==> src/rtl/pattern_serializer.sv <==
// pattern_serializer: ready/load word capture shifted out one bit per DIV clocks, MSB first.
// Define SERIALIZER_LSB_FIRST_EN to send din[0] first instead.
module pattern_serializer #(
  parameter int WIDTH = 8,
  parameter int DIV = 1
) (
  input  logic             clk,
  input  logic             rst_n,
  input  logic             load,
  input  logic [WIDTH-1:0] din,
  output logic             ready,
  output logic             busy,
  output logic             outbit,
  output logic             bit_valid
);
  localparam int BW = $clog2(WIDTH);
  localparam int DW = DIV > 1 ? $clog2(DIV) : 1;
  localparam logic [BW-1:0] BMAX = BW'(WIDTH - 1);
  localparam logic [DW-1:0] DMAX = DW'(DIV - 1);
  typedef enum logic {IDLE, SHIFT} state_t;
  state_t           state_q;
  logic [WIDTH-1:0] shreg_q;
  logic [BW-1:0]    bit_cnt_q;
  logic [DW-1:0]    div_cnt_q;
  logic             busy_q, outbit_q, bit_valid_q;
  logic             first_bit, next_bit;
  logic [WIDTH-1:0] din_rest, sh_rest;
`ifdef SERIALIZER_LSB_FIRST_EN
  assign first_bit = din[0];
  assign next_bit  = shreg_q[0];
  assign din_rest  = din >> 1;
  assign sh_rest   = shreg_q >> 1;
`else
  assign first_bit = din[WIDTH-1];
  assign next_bit  = shreg_q[WIDTH-1];
  assign din_rest  = din << 1;
  assign sh_rest   = shreg_q << 1;
`endif
  // Ready also in the final hold cycle of the last bit, so words can run back to back.
  assign ready     = state_q == IDLE || (bit_cnt_q == BMAX && div_cnt_q == DMAX);
  assign busy      = busy_q;
  assign outbit    = outbit_q;
  assign bit_valid = bit_valid_q;
  always_ff @(posedge clk) begin
    if (!rst_n) begin
      state_q     <= IDLE;
      shreg_q     <= '0;
      bit_cnt_q   <= '0;
      div_cnt_q   <= '0;
      busy_q      <= 1'b0;
      outbit_q    <= 1'b0;
      bit_valid_q <= 1'b0;
    end else if (load && ready) begin
      state_q     <= SHIFT;
      shreg_q     <= din_rest;
      bit_cnt_q   <= '0;
      div_cnt_q   <= '0;
      busy_q      <= 1'b1;
      outbit_q    <= first_bit;
      bit_valid_q <= 1'b1;
    end else if (state_q == SHIFT) begin
      if (div_cnt_q != DMAX) begin
        div_cnt_q   <= div_cnt_q + DW'(1);
        bit_valid_q <= 1'b0;
      end else if (bit_cnt_q != BMAX) begin
        div_cnt_q   <= '0;
        bit_cnt_q   <= bit_cnt_q + BW'(1);
        shreg_q     <= sh_rest;
        outbit_q    <= next_bit;
        bit_valid_q <= 1'b1;
      end else begin
        state_q     <= IDLE;
        div_cnt_q   <= '0;
        bit_cnt_q   <= '0;
        busy_q      <= 1'b0;
        outbit_q    <= 1'b0;
        bit_valid_q <= 1'b0;
      end
    end
  end
endmodule

==> config.mk <==
export PLATFORM = asap7
export DESIGN_NAME = pattern_serializer
export DESIGN_NICKNAME = d
export VERILOG_FILES = /design/src/rtl/pattern_serializer.sv
export SDC_FILE = /design/constraint.sdc
export NUM_CORES = 1
export LEC_CHECK = 0
export BUFFER_PORTS_ARGS = -buffer_cell BUFx2_ASAP7_75t_R
export CAP_MARGIN = 20
export CORE_MARGIN = 2
export CORE_UTILIZATION = 58
export CORNER = BC
export DETAILED_ROUTE_END_ITERATION = 8
export PLACE_DENSITY_LB_ADDON = 0.05
export RECOVER_POWER = 25
export SLEW_MARGIN = 20
export SYNTH_ARGS = -nofsm -noshare
export SYNTH_HDL_FRONTEND = slang
export SYNTH_SLANG_ARGS = --single-unit
==> constraint.sdc <==
# times in ps, capacitances in fF
create_clock -name clk -period 210 [get_ports clk]
set_input_delay 42 -clock clk [delete_from_list [all_inputs] [get_ports clk]]
set_output_delay 42 -clock clk [all_outputs]
set_load 2 [all_outputs]
[Yosys cells after proc, flatten, opt, wreduce, memory -nomap -nowiden]
Index checks and enable logic that the tools add are counted.
Widths: inputs -> output; s select.
Storage, ports and cells
  flip-flop bits (word level): 15
  output and inout port bits: 4
  logic and storage cells: 47
Cells by class
  add/subtract/negate cells: 2
  equal/unequal tests: 4
  multiplexer cells: 21
  bitwise logic cells: 3
  reduce and logical (&&, ||, !) cells: 10
Operator list (count)
  $mux 8: 4
  $mux 1: 16
  $reduce_and 3->1: 2
  $reduce_and 2->1: 2
  $reduce_bool 2->1: 2
  $add 3x1->3 const B: 1
  $eq 3x3->1 const B: 1
  $mux 3: 1
  $ne 3x3->1 const B: 1
  $not 1->1: 3
  $logic_and 1x1->1: 2
  $ne 2x1->1 const B: 1
  $ne 2x2->1 const B: 1
  $reduce_or 2->1: 1
  $add 1x1->1 const B: 1
  $logic_or 1x1->1: 1

[Longest topological paths before layout]
Gate-level depths: netlist of run 1.
  word-level depth: 6
  gate-level depth with buffers: 5
  depth with buffers taken out: 4

[Worst setup path before layout of run 1]
No wires, ideal clock.
  kind: reg-to-output
  start point: reg bit_cnt_q[1]
  end point: out ready
  arrival time: 107.3 ps
  data required time: 168.0 ps
  slack: 60.7 ps
  cell stages (with the launch flop): 4
  buffers on the path: 0
  cells stage by stage: DFFHQNx1 -> NOR3x2 -> NOR2x2 -> INVx5
On the way
  cells in the longest elaborated chain, start to end: 3
RTL lines
  start: declaration: RTL line 23  | logic [BW-1:0] bit_cnt_q;
  start signal: assignment: RTL line 67  | bit_cnt_q <= bit_cnt_q + BW'(1);
  $eq 3x3->1: RTL line 40  | assign ready = state_q == IDLE || (bit_cnt_q == BMAX && div_cnt_q == DMAX);
  $logic_and 1x1->1: RTL line 40
  $logic_or 1x1->1: RTL line 40
  end: declaration: RTL line 11  | output logic ready,
No other way between the ends.

[Worst setup path after layout of run 1]
  start point: reg bit_cnt_q[0]
  end point: out ready
The elaborated chain is that of the path after synthesis.

==> metrics.txt, run 1 <==
status complete, no violations; GR Util M4 ~2.3%; count of final setup violators 0; final period demand of the worst path between 200 and 250 ps; Avg Inst Size Synth roughly 0.13 sq um; IO Pins 15; core footprint around 17 sq um; CP delay by family, top flip-flops; total of max-cap violations 0; crit path buf inv count 2; Synth cell types 25; PD cells ~17000 nW/um^2; grt M3 use roughly 6%; unrepaired setup endpoints after global routing no; Design Area, Final between 10 and 15 sq um; Most Crowded Layer GR M2; Final nets 115; ordered list of cells on the worst path NOR3x2 -> NOR2x2 -> INVx5 -> BUFx2; # port buffers 14; fraction of layout cells with a size suffix above 1 50.5%; Main synth FF type DFFHQNx1; Final WS setup a little over 9 ps; Finished Layout Cells between 100 and 150; area grow syn2layout 19.9%; Clock transition at path regs 19 ps; FFs w/ async S/R, synth 0%; Root Buffer BUFx2; Total GRT Usage approximately 3.5%; Initial DRC Count 39; Fin Setup TNS 0 ps; die height around 8.3 um; CTS Buf Count 3; LEAKAGE just under 8 nW; Starting Density 63.2%; placed instance area around 12 sq um; pre-CTS setup slack roughly 30 ps; M2 usage in global routing under 10%; crit end category output pin; mean routed wirelength per cell between 1 and 1.5 um; Total Die Area about 70 sq um; Rel. slew slack 82.6%; Setup CP Type flop to output pin; Final Total Pwr 0.000225 W; DR DRC count 0; Compound-Gate Fraction of Synth Area roughly 22%; post-synthesis sequential area ratio 37.9%; post-synthesis simple-gate area fraction ~29%; worst skew pair latency 31 ps; synthesized area ~11 sq um; Synthesized Nets 97; maximum clock insertion buffer count 2; Max Fclk approximately 5000 MHz; GRT overflow 0; vias per cell approximately 5.7; worst min path class primary input to flop; placer congestion estimate ~0.54; dpl cells between 100 and 150; Clock Skews about 1.8 ps; largest family of logic cells by synthesized area simple AND/OR/NAND/NOR gates; Routed Wire Length ~190 um; row count 15; vias in the first global route 725; endpoints failing hold 0; Peak supply drop approximately 3.7 mV; largest net degree at the start of global routing 20; Period Utilization, post-route between 90% and 100%; CP arrival between 150 and 200 ps; Tightest Pin Transition between 50 and 60 ps; Worst path max stage delay around 56 ps; die width between 8 and 9 um; worst-path fanout max 10; CP Launch Type flop; first-pass GRT wire length 312 um; Syn Inst Count 86; drt pass-1 iters 4; Yosys warning total 1; dpl hpwl 140 um; routed vias roughly 760; xor-xnor portion of the synthesized cell area under 10%; adder-cell share of the synthesized area 0%; #FFs+latches synth 14; CP max-delay cell DFFHQNx2; WP data required between 150 and 200 ps; Antenna Cells 0; H-tree depth 1; pins over their slew limit 0; clock sink count 14; Routed Antenna Nets 0; TritonCTS clock tree built
timing repair:
item,4_1_cts,5_1_grt
gates resized for setup,1,1
hold buffers,0,0
setup buffers,0,3
endpoints found under the setup margin,1,1
stage by stage:
| step | util, % | hold WS, ps |
|---|---|---|
| 5_1_grt | 75.7 | 31.1 |
| 4_1_cts | 74.1 | 31.2 |
| 2_1_floorplan | - | 43.8 |
| 6_report | 75.7 | 31.9 |
| 3_5_place_dp | 72.1 | 45.7 |
| 3_3_place_gp | 72.1 | 46.5 |
layout make-up:
type	instances	area, sq um
Fill cell	104	4.14
Clock buffer	4	0.335
Tap cell	30	0.875
Inverter	13	0.627
Multi-Input combinational cell	54	5.60
Timing Repair Buffer	18	1.37
Sequential cell	14	4.11
worst register-to-register path: stages, from the launching register on:
cell      delay, ps
DFFHQNx2         56
NOR3x2           28
NOR2x2           21
BUFx3            19
OA211x2          20
where the power goes:
| group | internal, W | leakage (nW) | switching, W |
|---|---|---|---|
| Sequential | 0.000108 | 2.34 | 0.00000521 |
| Combinational | 0.0000265 | 5.39 | 0.0000210 |
| Clock | 0.0000307 | 0.217 | 0.0000338 |
| Total | 0.000165 | 7.95 | 0.0000600 |
state kept, by name, summed over array words and instances (netlist names):
name,count
busy,1
outbit,1
bit_cnt_q,3
shreg_q,7
bit_valid,1
state_q,1
cell usage after synthesis, types with 2 or more instances:
cell type | count | share of area [%]
INVx1 | 12 | 4.9
AND2x2 | 6 | 4.9
BUFx2 | 2 | 1.4
NAND2x1 | 3 | 2.4
OA21x2 | 6 | 5.7
AOI21x1 | 3 | 3.2
AO21x1 | 8 | 6.5
OR4x2 | 2 | 2.2
OR3x1 | 9 | 7.3
BUFx3 | 2 | 1.6
OA211x2 | 5 | 5.4
DFFHQNx1 | 14 | 38
NOR2x1 | 2 | 1.6
cells by family (layout without fill, tap and decap cells):
logic type,count (synthesis),in the layout
xor gates and xnor gates,1,1
DFF,14,14
buffers and inverters,18,35
AOI/OAI and AO/OA,23,23
and+or+nand+nor,30,30
cells in the final DEF (no fill, tap or decap), drive strengths merged, types with 2 or more instances in the layout:
| master | count |
|---|---|
| INV | 13 |
| NAND2 | 3 |
| DFFHQN | 14 |
| BUF | 22 |
| OR4 | 2 |
| AND2 | 6 |
| AO21 | 8 |
| OA21 | 6 |
| AOI21 | 3 |
| OA211 | 5 |
| OR3 | 11 |
| NOR2 | 3 |
metal layers:
metal,up-vias,wire [um]
M1,322,-
M2,390,69
M3,33,84
M4,12,20
M5,0,12
M6,0,0
M7,-,0
path summary, 6_finish.rpt:
check,from,endpoint,slack (ps),depth (start not counted)
setup / recovery,bit_cnt_q[0],ready,9,4
setup reg to reg,bit_cnt_q[0],shreg_q[5],59,4
hold reg to reg,shreg_q[1],shreg_q[2],46,2
hold / removal,rst_n,shreg_q[1],32,2
No activity file was read; power rests on OpenSTA's default activity.
==> run 2: changes to the inputs <==
==> constraint.sdc (replaced) <==
# times in ps, capacitances in fF
create_clock -name clk -period 210 [get_ports clk]
set_input_delay 42 -clock clk [delete_from_list [all_inputs] [get_ports clk]]
set_output_delay 42 -clock clk [all_outputs]
set_load 10 [all_outputs]
==> run 2 against run 1 <==
  * Worst setup slack lost 2.3 ps
  * Clock skew is 0.10 ps higher
  * Clock power barely moved
  * Sequential power hardly changed
  * Critical path depth stayed put
  * Core utilization fell by 0.68 points
  * Register-to-register slack is essentially flat
  * Critical path type unchanged
  * Largest cell class unchanged
==> metrics.txt, run 2 (same netlist as run 1, synthesis figures left out) <==
status complete, no violations; clock sink count 14; final period demand of the worst path 203 ps; Root Buffer BUFx2; H-tree depth 1; Rel. slew slack between 80% and 90%; WP data required ~170 ps; # port buffers 14; ordered list of cells on the worst path NOR3x2 -> NOR2x2 -> INVx5 -> BUFx2; die height ~8.3 um; fraction of layout cells with a size suffix above 1 49.0%; Tightest Pin Transition 54.7 ps; maximum clock insertion buffer count 2; Final nets ~110; GRT overflow 0; Clock Skews 1.86 ps; clock share of power between 20% and 30%; Largest regs shreg_q x7, bit_cnt_q x3; crit end category output pin; Setup CP Type flop to output pin; die width 8.31 um; placer congestion estimate about 0.52; mean routed wirelength per cell about 1.5 um; DR DRC count 0; Max Fclk 4920 MHz; vias in the first global route roughly 800; TritonCTS clock tree built; vias per cell approximately 6.0; Routed Antenna Nets 0; Peak supply drop 3.91 mV; fillers between 100 and 150; most frequent cells in the layout BUFx2, DFFHQNx1, INVx1; Worst path max stage delay approximately 55 ps; IO Pins 15; worst min path class primary input to flop; Hold Path Depth 2; unrepaired setup endpoints after global routing no; first-pass GRT wire length around 330 um; part of the power in registers 48.4%; Fin Setup TNS 0 ps; Routed Wire Length slightly below 200 um; worst skew pair latency approximately 32 ps; Period Utilization, post-route between 90 and 100%; Starting Density 63.2%; largest register by flop count shreg_q; row count 15; pins over their slew limit 0; Comb pwr share about a quarter; pre-CTS setup slack 43.1 ps; P_sw around 0.000067 W; largest net degree at the start of global routing 20; CP max-delay cell DFFHQNx1; drt pass-1 iters 2; CTS Buf Count 3; count of final setup violators 0; switching share of power between 20% and 30%; area grow syn2layout 18.8%; Total GRT Usage around 3.7%; Clock transition at path regs ~19 ps; CP arrival 161 ps; PD cells 18000 nW/um^2; commonest non-fill, non-tap cell in the layout BUFx2; core footprint between 15 and 20 sq um; Antenna Cells 0; Pint 0.000164 W; routed vias between 700 and 800; LEAKAGE roughly 7.9 nW; Total Die Area slightly below 70 sq um; Initial DRC Count 27; Final WS setup approximately 6.8 ps; CP Launch Type flop; postcts setup bufs 0; max FFs per register 7; dpl hpwl 143 um; worst-path fanout max 9; worst r2r path cells 4; total of max-cap violations 0; endpoints failing hold 0
==> run 2: changes by cell type in the layout (fill, tap and decap cells not counted), sizes merged <==
cell and delta:
BUF -1
==> run 2: critical path, delay by kind of cell (launching register included) <==
kind | cells | cell delay (ps)
buffers and inverters | 2 | 31
and+or+nand+nor | 2 | 41
DFF | 1 | 55
==> run 2: layout make-up <==
cell class              count  area, sq um  share of cell area, %
inverters                  13        0.627                   4.90
repair buffers             17         1.27                   9.91
multi-input cells          54         5.60                   43.7
well taps                  30        0.875                   6.83
clock buffers               4        0.335                   2.62
flip-flops and latches     14         4.10                   32.0
==> run 2: power by group through the flow <==
stage	Sequential (W)	Clock (W)	Combinational [W]
final	0.000112	0.0000649	0.0000541
after global placement	0.000115	0	0.0000535
after detailed placement	0.000115	0	0.0000539
after CTS	0.000112	0.0000655	0.0000542
after global routing	0.000112	0.0000684	0.0000562
after floorplan	0.000115	0	0.0000463
==> run 2: path summary, 6_finish.rpt <==
| kind | to | slack, ps | startpoint |
|---|---|---|---|
| hold reg to reg | shreg_q[2] | 45 | shreg_q[1] |
| setup / recovery | ready | 7 | bit_cnt_q[2] |
| hold / removal | shreg_q[1] | 31 | rst_n |
| setup reg to reg | shreg_q[2] | 60 | bit_cnt_q[2] |
==> run 2: stage by stage <==
step                total power [W]  area, sq um  std cells  hold WS, ps  util, %
global placement           0.000169         12.5        128         45.6     73.1
finish                     0.000231         12.8        132         31.4     75.0
CTS                        0.000231         12.8        132         31.1     75.0
global route               0.000237         12.8        132         31.6     75.0
floorplan                  0.000161         10.8         86         43.8        -
detailed placement         0.000169         12.5        128         45.0     73.1
==> run 2: per-layer routing <==
layer | wire length (um) | track usage, % | share of wire [%] | vias to the layer above
M6 | 0 | 0 | 0 | 0
M4 | 22 | 1.92 | 11 | 12
M1 | - | - | - | 320
M2 | 68 | 7.28 | 35 | 410
M7 | 0 | 0 | 0 | -
M5 | 15 | 2.55 | 7.8 | 0
M3 | 86 | 6.62 | 45 | 47
==> run 2: repair_timing <==
action,4_1_cts,5_1_grt
hold buffers,0,0
endpoints found under the setup margin,0,1
resized for setup,0,1
==> run 3: changes to the inputs <==
--- a/config.mk
+++ b/config.mk
@@ -8,7 +8,7 @@
 export BUFFER_PORTS_ARGS = -buffer_cell BUFx2_ASAP7_75t_R
 export CAP_MARGIN = 20
 export CORE_MARGIN = 2
-export CORE_UTILIZATION = 58
+export CORE_UTILIZATION = 55
 export CORNER = BC
 export DETAILED_ROUTE_END_ITERATION = 8
 export PLACE_DENSITY_LB_ADDON = 0.05
==> run 3 against run 2 <==
  * Cell count did not move
  * Count of clock-buffer cells in the layout unchanged
  * Hold slack about the same
  * Maximum frequency grew 0.63%
  * Power barely moved
  * Sequential cell count stayed put
  * Register-to-register slack about the same
  * Non-clock buffer count unchanged
  * Largest cell class unchanged
  * Largest power group unchanged
  * Highest routed layer unchanged
==> metrics.txt, run 3 (same netlist as run 1, synthesis figures left out) <==
status complete, no violations; CP arrival 160 ps; Rel. slew slack 84.1%; Clock Skews 1.86 ps; hold buffer count at cts 0; largest net degree at the start of global routing 20; die width ~8.4 um; area grow syn2layout 18.8%; core footprint approximately 18 sq um; TritonCTS clock tree built; final period demand of the worst path 202 ps; Pint around 0.00016 W; clock share of power ~28%; Root Buffer BUFx2; Comb pwr share 23.3%; P_sw between 0.00006 and 0.00007 W; M2 Routed Length 70 um; die height 8.43 um; M4 routed WL about 21 um; Post-CTS Resized 0; Clock transition at path regs about 20 ps; drt pass-1 iters 2; Routed Antenna Nets 0; placer congestion estimate 0.503; utilization after layout just over 70%; Peak supply drop around 4.3 mV; most frequent cells in the layout BUFx2, DFFHQNx1, INVx1; Max Fclk around 5000 MHz; vias in the first global route about 700; GRT overflow 0; LEAKAGE between 7 and 8 nW; first-pass GRT wire length 316 um; # port buffers 14; CP Launch Type flop; largest register by flop count shreg_q; CP startpoint bit_cnt_q[2]; mean routed wirelength per cell between 1 and 1.5 um; worst-path fanout max 9; vias per cell about 5.7; crit end category output pin; Routed Wire Length approximately 190 um; count of final setup violators 0; Period Utilization, post-route a little over nine tenths; H-tree depth 1; Final nets ~110; pins over their slew limit 0; fillers approximately 100; max FFs per register 7; postcts setup bufs 0; switching share of power 28.9%; row count 15; Tightest Pin Transition 51.0 ps; worst min path class primary input to flop; routed vias around 750; IO Pins 15; PD cells between 15000 and 20000 nW/um^2; endpoints failing hold 0; pre-CTS setup slack 42.8 ps; fraction of layout cells with a size suffix above 1 49.0%; dpl hpwl around 140 um; Antenna Cells 0; worst reg2reg startpoint bit_cnt_q[2]; DR DRC count 0; Final WS setup 8.11 ps; total of max-cap violations 0; Initial DRC Count 6; maximum clock insertion buffer count 2; Setup CP Type flop to output pin; WP data required about 170 ps; Total Die Area between 70 and 80 sq um; Starting Density between 60% and 70%; Worst Hold Launch rst_n; Fin Setup TNS 0 ps; commonest non-fill, non-tap cell in the layout BUFx2; worst skew pair latency approximately 31 ps; Total GRT Usage under 10%; routed wire length on M3 78 um; CTS Buf Count 3; part of the power in registers approximately half; unrepaired setup endpoints after global routing no; Largest regs shreg_q x7, bit_cnt_q x3; clock sink count 14
==> run 3: cell counts in the layout (fill, tap and decap cells not counted) <==
Identical to the previous run, type by type.
==> run 3: through the flow <==
step | hold WS (ps) | instance area, sq um | std cells | total power (W)
detailed placement | 46.5 | 12.5 | 128 | 0.000169
global route | 31.6 | 12.8 | 132 | 0.000238
floorplan | 43.8 | 10.8 | 86 | 0.000161
global placement | 45.6 | 12.5 | 128 | 0.000169
finish | 31.5 | 12.8 | 132 | 0.000231
CTS | 31.0 | 12.8 | 132 | 0.000231
==> run 3: final cells by class <==
| cell class | instances | area (sq um) | area share (%) |
|---|---|---|---|
| Tap cell | 30 | 0.875 | 6.83 |
| Timing Repair Buffer | 17 | 1.27 | 9.91 |
| Inverter | 13 | 0.627 | 4.90 |
| Multi-Input combinational cell | 54 | 5.60 | 43.7 |
| Clock buffer | 4 | 0.335 | 2.62 |
| Sequential cell | 14 | 4.10 | 32.0 |
==> run 3: path summary, 6_finish.rpt <==
| check | depth (start not counted) | slack, ps | endpoint |
|---|---|---|---|
| worst min-delay path | 2 | 31 | state_q |
| worst max-delay path | 4 | 8 | ready |
| worst min register to register | 2 | 45 | shreg_q[2] |
| worst max register to register | 4 | 59 | shreg_q[2] |
==> run 3: power groups by stage <==
| stage | clock network, W | registers [W] | logic, W |
|---|---|---|---|
| final | 0.0000652 | 0.000112 | 0.0000538 |
| after floorplan | 0 | 0.000115 | 0.0000463 |
| after global routing | 0.0000695 | 0.000112 | 0.0000559 |
| after detailed placement | 0 | 0.000115 | 0.0000538 |
| after global placement | 0 | 0.000115 | 0.0000537 |
| after CTS | 0.0000654 | 0.000112 | 0.0000540 |
==> run 3: per-layer routing <==
metal / vias up / global-route usage (%) / part of all wire (%)
M7: - / 0 / 0
M6: 0 / 0 / 0
M5: 0 / 2.15 / 9.0
M4: 14 / 1.59 / 11
M3: 44 / 5.75 / 41
M2: 376 / 7.86 / 37
M1: 320 / - / -
==> run 3: critical path, cell delays in order, from the launching register on <==
cell and delay [ps]:
DFFHQNx1 54, NOR3x2 19, NOR2x2 21, INVx5 6
BUFx2 25
